## src/rtl/grant_mux_pkg.sv

```systemverilog
// Shared types and constants for the grant_mux slice.
package grant_mux_pkg;
  localparam int NUM_PORTS  = 4;
  localparam int BEAT_CNT_W = 8;

  typedef enum logic [1:0] {
    IDLE  = 2'd0,
    XFER  = 2'd1,
    DRAIN = 2'd2
  } gm_state_t;
endpackage

```

## src/rtl/grant_mux_if.sv

```systemverilog
// Bundle of grant, master data channels and the shared output bus around grant_mux.
// The timeout pulse exists only when GRANT_MUX_TIMEOUT_EN is defined.
interface grant_mux_if
  import grant_mux_pkg::*;
#(
  parameter int DATA_W = 8
);
  logic              ack0, ack1, ack2, ack3;
  logic [DATA_W-1:0] data0, data1, data2, data3;
  logic              vld0, vld1, vld2, vld3;
  logic              rdy0, rdy1, rdy2, rdy3;
  logic [DATA_W-1:0] out_data;
  logic              out_vld;
  logic              out_rdy;
  logic              done;
  logic              busy;
  logic              err_grant;
`ifdef GRANT_MUX_TIMEOUT_EN
  logic              timeout;

  modport master (
    output ack0, ack1, ack2, ack3, data0, data1, data2, data3,
    output vld0, vld1, vld2, vld3, out_rdy,
    input  rdy0, rdy1, rdy2, rdy3, out_data, out_vld, done, busy, err_grant, timeout
  );

  modport slave (
    input  ack0, ack1, ack2, ack3, data0, data1, data2, data3,
    input  vld0, vld1, vld2, vld3, out_rdy,
    output rdy0, rdy1, rdy2, rdy3, out_data, out_vld, done, busy, err_grant, timeout
  );
`else
  modport master (
    output ack0, ack1, ack2, ack3, data0, data1, data2, data3,
    output vld0, vld1, vld2, vld3, out_rdy,
    input  rdy0, rdy1, rdy2, rdy3, out_data, out_vld, done, busy, err_grant
  );

  modport slave (
    input  ack0, ack1, ack2, ack3, data0, data1, data2, data3,
    input  vld0, vld1, vld2, vld3, out_rdy,
    output rdy0, rdy1, rdy2, rdy3, out_data, out_vld, done, busy, err_grant
  );
`endif
endinterface

```

## src/rtl/grant_mux_onehot_enc4.sv

```systemverilog
// Grant decoder: index of the lowest set grant bit plus a flag for more than one bit set.
module onehot_enc4
  import grant_mux_pkg::*;
(
  input  logic [NUM_PORTS-1:0] grant_i,
  output logic [1:0]           idx_o,
  output logic                 multi_o
);

  always_comb begin
    idx_o = 2'd0;
    for (int i = NUM_PORTS - 1; i >= 0; i--) begin
      if (grant_i[i]) idx_o = 2'(i);
    end
    multi_o = (grant_i & (grant_i - NUM_PORTS'(1))) != '0;
  end

endmodule

```

## src/rtl/grant_mux.sv

```systemverilog
// Latches the arbiter's grant, moves a BURST_LEN-beat burst onto the shared registered bus, pulses done.
// Optional watchdog abort enabled by defining GRANT_MUX_TIMEOUT_EN.
module grant_mux
  import grant_mux_pkg::*;
#(
  parameter int DATA_W    = 8,
  parameter int BURST_LEN = 4,
  parameter int TO_CYCLES = 16
) (
  input logic       clk,
  input logic       rst,
  grant_mux_if.slave bus
);

  localparam logic [BEAT_CNT_W-1:0] LastCnt = BEAT_CNT_W'(BURST_LEN - 1);

  logic [NUM_PORTS-1:0] ackVec, vldVec, rdyVec;
  logic [DATA_W-1:0]    dataArr [NUM_PORTS];

  gm_state_t            state_q, state_d;
  logic [1:0]           sel_q, sel_d;
  logic [BEAT_CNT_W-1:0] beatCnt_q, beatCnt_d;
  logic [DATA_W-1:0]    outData_q;
  logic                 outVld_q;

  logic [1:0] encIdx;
  logic       encMulti;
  logic       accept, doneNow, errGrant, wdExpire;

  assign ackVec     = {bus.ack3, bus.ack2, bus.ack1, bus.ack0};
  assign vldVec     = {bus.vld3, bus.vld2, bus.vld1, bus.vld0};
  assign dataArr[0] = bus.data0;
  assign dataArr[1] = bus.data1;
  assign dataArr[2] = bus.data2;
  assign dataArr[3] = bus.data3;

  onehot_enc4 u_enc (
    .grant_i (ackVec),
    .idx_o   (encIdx),
    .multi_o (encMulti)
  );

  // A beat moves only when the output register is empty or being emptied this cycle.
  assign accept = (state_q == XFER) && vldVec[sel_q] && (!outVld_q || bus.out_rdy);

`ifdef GRANT_MUX_TIMEOUT_EN
  localparam int WdW = $clog2(TO_CYCLES + 1);
  logic [WdW-1:0] wdCnt_q, wdCnt_d;

  assign wdExpire = (state_q == XFER) && !accept && (wdCnt_q == WdW'(TO_CYCLES - 1));
  assign wdCnt_d  = (state_q != XFER || accept) ? '0 : wdCnt_q + WdW'(1);

  always_ff @(posedge clk) begin
    if (!rst) wdCnt_q <= '0;
    else      wdCnt_q <= wdCnt_d;
  end

  assign bus.timeout = wdExpire;
`else
  // Without the watchdog this is constant low for any legal limit.
  assign wdExpire = (TO_CYCLES < 0);
`endif

  always_comb begin
    state_d   = state_q;
    sel_d     = sel_q;
    beatCnt_d = beatCnt_q;
    rdyVec    = '0;
    doneNow   = 1'b0;
    errGrant  = 1'b0;
    case (state_q)
      IDLE: begin
        if (encMulti) begin
          errGrant = 1'b1;
        end else if (|ackVec) begin
          sel_d     = encIdx;
          beatCnt_d = '0;
          state_d   = XFER;
        end
      end
      XFER: begin
        if (accept) begin
          rdyVec[sel_q] = 1'b1;
          beatCnt_d     = beatCnt_q + BEAT_CNT_W'(1);
          if (beatCnt_q == LastCnt) state_d = DRAIN;
        end else if (wdExpire) begin
          doneNow = 1'b1;
          state_d = IDLE;
        end
      end
      DRAIN: begin
        if (!outVld_q || bus.out_rdy) begin
          doneNow = 1'b1;
          state_d = IDLE;
        end
      end
      default: state_d = IDLE;
    endcase
  end

  // The output register drains independently of the FSM so an aborted burst still empties.
  always_ff @(posedge clk) begin
    if (!rst) begin
      state_q   <= IDLE;
      sel_q     <= '0;
      beatCnt_q <= '0;
      outData_q <= '0;
      outVld_q  <= 1'b0;
    end else begin
      state_q   <= state_d;
      sel_q     <= sel_d;
      beatCnt_q <= beatCnt_d;
      if (accept) begin
        outData_q <= dataArr[sel_q];
        outVld_q  <= 1'b1;
      end else if (bus.out_rdy) begin
        outVld_q  <= 1'b0;
      end
    end
  end

  assign bus.rdy0      = rdyVec[0];
  assign bus.rdy1      = rdyVec[1];
  assign bus.rdy2      = rdyVec[2];
  assign bus.rdy3      = rdyVec[3];
  assign bus.out_data  = outData_q;
  assign bus.out_vld   = outVld_q;
  assign bus.done      = doneNow;
  assign bus.busy      = (state_q != IDLE);
  assign bus.err_grant = errGrant;

endmodule

```

## src/flat_wrapper.sv

```systemverilog
// flat-port wrapper written by rule: the top's interface ports become plain ports
module grant_mux_flat import grant_mux_pkg::*;
#(
  parameter int DATA_W    = 8,
  parameter int BURST_LEN = 4,
  parameter int TO_CYCLES = 16
)
  (clk, rst, bus_ack0, bus_ack1, bus_ack2, bus_ack3, bus_data0, bus_data1, bus_data2, bus_data3, bus_vld0, bus_vld1, bus_vld2, bus_vld3, bus_out_rdy, bus_rdy0, bus_rdy1, bus_rdy2, bus_rdy3, bus_out_data, bus_out_vld, bus_done, bus_busy, bus_err_grant);
  grant_mux_if #(.DATA_W(DATA_W)) bus_i ();
  input logic clk;
  input logic rst;
  input wire logic [$bits(bus_i.ack0)-1:0] bus_ack0;
  input wire logic [$bits(bus_i.ack1)-1:0] bus_ack1;
  input wire logic [$bits(bus_i.ack2)-1:0] bus_ack2;
  input wire logic [$bits(bus_i.ack3)-1:0] bus_ack3;
  input wire logic [$bits(bus_i.data0)-1:0] bus_data0;
  input wire logic [$bits(bus_i.data1)-1:0] bus_data1;
  input wire logic [$bits(bus_i.data2)-1:0] bus_data2;
  input wire logic [$bits(bus_i.data3)-1:0] bus_data3;
  input wire logic [$bits(bus_i.vld0)-1:0] bus_vld0;
  input wire logic [$bits(bus_i.vld1)-1:0] bus_vld1;
  input wire logic [$bits(bus_i.vld2)-1:0] bus_vld2;
  input wire logic [$bits(bus_i.vld3)-1:0] bus_vld3;
  input wire logic [$bits(bus_i.out_rdy)-1:0] bus_out_rdy;
  output wire logic [$bits(bus_i.rdy0)-1:0] bus_rdy0;
  output wire logic [$bits(bus_i.rdy1)-1:0] bus_rdy1;
  output wire logic [$bits(bus_i.rdy2)-1:0] bus_rdy2;
  output wire logic [$bits(bus_i.rdy3)-1:0] bus_rdy3;
  output wire logic [$bits(bus_i.out_data)-1:0] bus_out_data;
  output wire logic [$bits(bus_i.out_vld)-1:0] bus_out_vld;
  output wire logic [$bits(bus_i.done)-1:0] bus_done;
  output wire logic [$bits(bus_i.busy)-1:0] bus_busy;
  output wire logic [$bits(bus_i.err_grant)-1:0] bus_err_grant;
  assign bus_i.ack0 = bus_ack0;
  assign bus_i.ack1 = bus_ack1;
  assign bus_i.ack2 = bus_ack2;
  assign bus_i.ack3 = bus_ack3;
  assign bus_i.data0 = bus_data0;
  assign bus_i.data1 = bus_data1;
  assign bus_i.data2 = bus_data2;
  assign bus_i.data3 = bus_data3;
  assign bus_i.vld0 = bus_vld0;
  assign bus_i.vld1 = bus_vld1;
  assign bus_i.vld2 = bus_vld2;
  assign bus_i.vld3 = bus_vld3;
  assign bus_i.out_rdy = bus_out_rdy;
  assign bus_rdy0 = bus_i.rdy0;
  assign bus_rdy1 = bus_i.rdy1;
  assign bus_rdy2 = bus_i.rdy2;
  assign bus_rdy3 = bus_i.rdy3;
  assign bus_out_data = bus_i.out_data;
  assign bus_out_vld = bus_i.out_vld;
  assign bus_done = bus_i.done;
  assign bus_busy = bus_i.busy;
  assign bus_err_grant = bus_i.err_grant;
  grant_mux #(.DATA_W(DATA_W), .BURST_LEN(BURST_LEN), .TO_CYCLES(TO_CYCLES)) u_core (.clk(clk), .rst(rst), .bus(bus_i));
endmodule
```

## config.mk

```make
export PLATFORM = ihp-sg13g2
export DESIGN_NAME = grant_mux_flat
export DESIGN_NICKNAME = d
export VERILOG_FILES = /design/src/rtl/grant_mux_pkg.sv /design/src/rtl/grant_mux_if.sv /design/src/rtl/grant_mux_onehot_enc4.sv /design/src/rtl/grant_mux.sv /design/src/flat_wrapper.sv
export SDC_FILE = /design/constraint.sdc
export NUM_CORES = 1
export LEC_CHECK = 0
export BUFFER_PORTS_ARGS = -buffer_cell sg13g2_buf_1
export CORE_UTILIZATION = 50
export DETAILED_ROUTE_END_ITERATION = 12
export MAX_ROUTING_LAYER = Metal4
export PLACE_DENSITY = 0.81
export SLEW_MARGIN = 30
export SYNTH_ARGS = -nofsm -noshare
export SYNTH_HDL_FRONTEND = slang
export SYNTH_SLANG_ARGS = --single-unit
```

## constraint.sdc

```tcl
create_clock -name clk -period 1.5 [get_ports clk]
set_input_delay 0.075 -clock clk [delete_from_list [all_inputs] [get_ports clk]]
set_output_delay 0.075 -clock clk [all_outputs]
set_load 0.02 [all_outputs]
```

Word level (Yosys, flattened, before mapping)
Index checks and enable logic that the tools add are counted.

Register bits after elaboration: 21. Bits in latches: 0. Bits in writable memories: 0. Bits in read-only memories: 0. Output and inout bits: 16. Logic and storage cells: 64. Memories kept: 0.

Add/subtract/negate cells: 2. Multiply operators: 0. Div/mod/pow operators: 0. Magnitude comparators: 3. Eq/ne operators: 8. Shift operators: 0. Muxes and demuxes: 29. Bitwise operators: 3. Reductions and logical operators: 14.

Operators with widths (number): 8-bit two-way mux (5); 2-bit two-way mux (9); 8-bit binary-select mux with 2-bit select (1); 8-bit one-hot mux with 2 select lines (1); 8-bit by 1-bit adder with 8-bit output, second input constant (1); 8-bit by 2-bit == test with 1-bit output, second input constant (1); 1-bit two-way mux (8); 4-bit two-way mux (2); 2-bit by 1-bit != test with 1-bit output, second input constant (3); 2-bit one-hot mux with 3 select lines (1); 2-bit nonzero test (3); 5-bit AND reduction (1); 4-bit bitwise AND (1); 2-bit != test, second input constant (2); 4-bit AND reduction (1); 4-bit nonzero test (1); 4-bit OR reduction (1); 4-bit by 1-bit subtractor with 4-bit output, second input constant (1); 3-bit greater-or-equal comparator, second input constant (1); 1-bit logical AND (3); 2-bit by 3-bit < comparator with 1-bit output, second input constant (1); 2-bit inverter with 3-bit output (1); 3-bit AND reduction (1); 1-bit binary-select mux with 2-bit select (1); other kinds (8) (8).

Logic depth before layout (Yosys ltp)
Word-level depth: 6. Depth in mapped cells: 7. Depth with buffers taken out: 5.

By module
A second synthesis with hierarchy kept.

Cells, all modules: 159. Area total of the unflattened synthesis: 2610.8 um2.

Modules (own cells, without submodules): grant_mux (instances 1, cells an instance 149, area each 2523.7 um2); onehot_enc4 (instances 1, cells an instance 10, area each 87.1 um2).

Least setup slack after synthesis
OpenSTA, ideal clock, no wires.

Path type: reg2reg. Start: register u_core.sel_q[1]. End: register u_core.beatCnt_q[2]. Arrival: 1.042 ns. Required time: 1.374 ns. Slack: 0.331 ns. Stages on the path, launching flop included: 7. Buffers on the path: 1. Path through: dfrbpq_1 > mux4_1 > and3_1 > buf_4 > a221oi_1 > o21ai_1 > a21oi_1.

Longest elaborated chain between the ends: 6.

Ends and longest elaborated chain: start, declared (line grant_mux.sv:21) `logic [1:0] sel_q, sel_d;`; start signal, assigned (line grant_mux.sv:111) `sel_q <= sel_d;`; 1-bit binary-select mux with 2-bit select (line grant_mux.sv:44) `assign accept = (state_q == XFER) && vldVec[sel_q] && (!outVld_q || bus.out_rdy);`; 1-bit two-way mux (not written as such) (line grant_mux.sv:44); 1-bit logical AND (2 in a row) (line grant_mux.sv:44); 2-bit by 1-bit != test with 1-bit output (no line); 4-bit AND reduction (no line); end signal, assigned (line grant_mux.sv:112) `beatCnt_q <= beatCnt_d;`; end, declared (line grant_mux.sv:22) `logic [BEAT_CNT_W-1:0] beatCnt_q, beatCnt_d;`.

Every way passes these cells. The select of a mux whose other input is x is not followed. A chain may end at the register's enable or synchronous reset.

Final worst setup path
Start: register u_core.sel_q[1]. End: register u_core.beatCnt_q[7].

The elaborated chain is that of the path after synthesis.

==> results by group <==
Global routing
  – Overflow after GRT: 0
  – Largest net degree at the start of global routing: 9
  – Vias in the first global route: about 1.3k
  – First-pass GRT wire length: around 8400 um
  – Gr usage total: 9.711%
  – Initial antenna violation count: 0

Floorplanning
  – Row cnt: 18
  – DIE WIDTH: 105.2 um
  – Initial Utilization: between 50% and 60%
  – Total die area: 11070 sq um
  – I/O Pins: 59
  – # Taps: 0
  – Die H: roughly 110 um
  – Core area: 4736 sq um

Power and ir drop
  – Lkg Pwr: 113.7 nW
  – Sw Ratio: 20.72%
  – Seq pwr share: 62.5%
  – Switching pwr: 0.0002674 W
  – Part of the power in combinational logic: 17.6%
  – Clock power share: 19.9%
  – Worst vdd ir: around 4.2 mV
  – Pwr per Cell Area: approximately 420 nW/um^2
  – Internal power: 0.001023 W

Critical path
  – CP max FO: 7
  – CP Launch Type: flip-flop
  – CP Class: flip-flop to flip-flop
  – CP Capture Type: flip-flop
  – Sum of buffers and inverters on the critical path: 1
  – Worst path cell trace: mux4_1, and3_1, buf_1, nand3_1, or2_1, a21oi_1
  – CP max stage delay: about 0.28 ns
  – Critical path's top delay family: simple AND/OR/NAND/NOR gates
  – Worst path slowest cell: dfrbpq_1
  – Critical Path AT: 1.39 ns
  – CP required: 1.57 ns

Layout
  – Area grow syn2layout: 25.75%
  – Area of the multi-input gates: roughly 1300 sq um
  – Final cell utilization of the core: 65.48%
  – Commonest non-fill, non-tap cells in the layout: 66 x buf_1, 21 x a21oi_1, 21 x dfrbpq_1, 21 x tiehi, 18 x nand2_1
  – Ant. Diodes: 0
  – Reg area: 1029 sq um
  – Fillers: 257
  – Final nets: 275
  – Layout cell share with drive strength beyond 1: 3.004%
  – Commonest non-fill, non-tap cell in the layout: buf_1

Timing
  – Slew HR: 87.98%
  – RSZ-0062 raised after global routing: no
  – Least-Margin Pin Slew: 0.3013 ns
  – Final WS setup: between 0.15 and 0.2 ns
  – Setup TNS Final: 0 ns
  – Fmax: 0.7582 GHz
  – Pins over their slew limit: 0
  – Final setup vio count: 0
  – Post-layout minimum cycle time: 1.319 ns
  – Fin crit share: 87.93%
  – Hold slack: roughly 0.043 ns
  – Max-fanout violation count: 0
  – Clk_skew: roughly 0.0051 ns
  – Final Hold Viols: 0

Job
  – Max cap viols: 0

Drt
  – Residual DRC count: 0
  – Drt initial violations: 95
  – DR pass1 iterations: 4
  – Drt via density: 5.412
  – Via count: 1261
  – Final wirelength: 5272 um
  – ANT nets after route: 0
  – Wirelength per Cell: 22.63 um

CTS
  – Root Driver: buf_4
  – CTS buffer count: 5
  – # H-tree levels: 2
  – Clock insertion delay at the later pin of the skew report: 0.19 ns
  – CTS tree: done
  – CTS Sinks: 21
  – CTS clock-pin slew for the worst setup and hold paths: approximately 0.05 ns
  – Clock Tree Buf Depth: 2

Placed design
  – Buffers on Ports: 58
  – Place WS: 0.1416 ns
  – RD Place Congestion: a little over 0.6
  – Final HPWL DP: 4345 um

Synthesis
  – Synthesized area per cell: around 17 sq um
  – Synth warn: 1
  – Netlist cell types: 27
  – Number of synthesized register bits: 21
  – Mapped Cells: 148
  – Synth Cell Area: approximately 2500 sq um
  – Seq/Total Area, Yosys: a little over two fifths

Worst hold path
  – Hold crit path type: primary input to flip-flop

Run status
  – Outcome: completed
-- per-stage QoR --
stage,power (W),instances,cell area [sq um]
after CTS,0.001295,232,3092
after detailed placement,0.001040,224,3003
after floorplan,0.0009705,168,2611
final,0.001291,233,3101
after global routing,0.001348,233,3101
after global placement,0.001036,224,3003
-- final timing paths --
kind / end / cells after the start / slack [ns] / start
worst min register to register: u_core.bus.out_data[6] / 2 / 0.30 / u_core.bus.out_data[6]
worst max-delay path: u_core.beatCnt_q[7] / 6 / 0.18 / u_core.sel_q[1]
worst max register to register: u_core.beatCnt_q[7] / 6 / 0.18 / u_core.sel_q[1]
worst min-delay path: u_core.state_q[0] / 2 / 0.04 / rst
-- per-layer routing --
layer | vias to the layer above | part of all wire [%] | routed length, um | GRT usage, %
Metal1 | 704 | - | - | -
Metal2 | 536 | 61 | 3208 | 20.31
Metal3 | 21 | 37 | 1970 | 9.046
Metal4 | 0 | 1.8 | 93 | 0
Metal5 | - | 0 | 0 | -
-- Yosys cell counts (all sizes together) --
library cell / n / area, sq um
a21oi: 21 / 190.5
dfrbpq: 21 / 1029
nand2: 18 / 130.6
buf: 10 / 87.09
nor2: 10 / 72.58
mux4: 9 / 342.9
nor3: 7 / 63.50
and3: 5 / 63.50
nand3: 5 / 45.36
o21ai: 5 / 45.36
inv: 4 / 21.77
nand2b: 4 / 36.29
or2: 4 / 36.29
xnor2: 4 / 58.06
a21o: 3 / 38.10
nor4: 3 / 32.66
or3: 3 / 38.10
a221oi: 2 / 29.03
and2: 2 / 18.14
nand3b: 2 / 25.40
nor2b: 2 / 18.14
a22oi: 1 / 10.85
and4: 1 / 14.52
nand4: 1 / 10.89
tiehi: 1 / 7.258
-- worst reg2reg max path, delay by kind of cell, from the launching register on --
kind	cells	stage delay, ns
compound gates	1	0.07
buf+inv	1	0.19
flops	1	0.28
mux	1	0.23
simple gates	3	0.44
-- power groups by stage --
| stage | registers, W | clock network, W | logic (W) |
|---|---|---|---|
| floorplan | 0.000821 | 0 | 0.000150 |
| global placement | 0.000814 | 0 | 0.000221 |
| detailed placement | 0.000816 | 0 | 0.000224 |
| CTS | 0.000806 | 0.000266 | 0.000224 |
| global route | 0.000807 | 0.000291 | 0.000250 |
| finish | 0.000806 | 0.000257 | 0.000227 |
-- sequential cells by signal, indices dropped and copies added (netlist names) --
register / count
u_core.beatCnt_q: 8
u_core.bus.out_data: 8
u_core.bus.out_vld: 1
u_core.sel_q: 2
u_core.state_q: 2
-- cell type report --
cell class	count	share of cell area (%)
Timing Repair Buffer	67	15.74
Clock buffer	5	2.341
Inverter	4	0.7022
Tie cell	21	4.915
Sequential cell	21	33.18
Clock inverter	3	0.5266
Multi-Input combinational cell	112	42.60
-- cell families (layout without fill, tap and decap cells) --
kind of cell	Yosys count	count (layout)	share of synthesized area, %
simple gates	67	67	24.58
mux	9	9	13.91
xor+xnor	4	4	2.355
flops	21	21	41.72
compound gates	32	32	12.73
buf+inv	14	79	4.415
other cells	1	21	0.2943
-- timing repair --
item | CTS | global route
hold buffers | 0 | 0
setup buffers | 0 | 1
gates resized for setup | 0 | 0
endpoints found under the setup margin | 0 | 1
(Power assumes the default switching activity.)
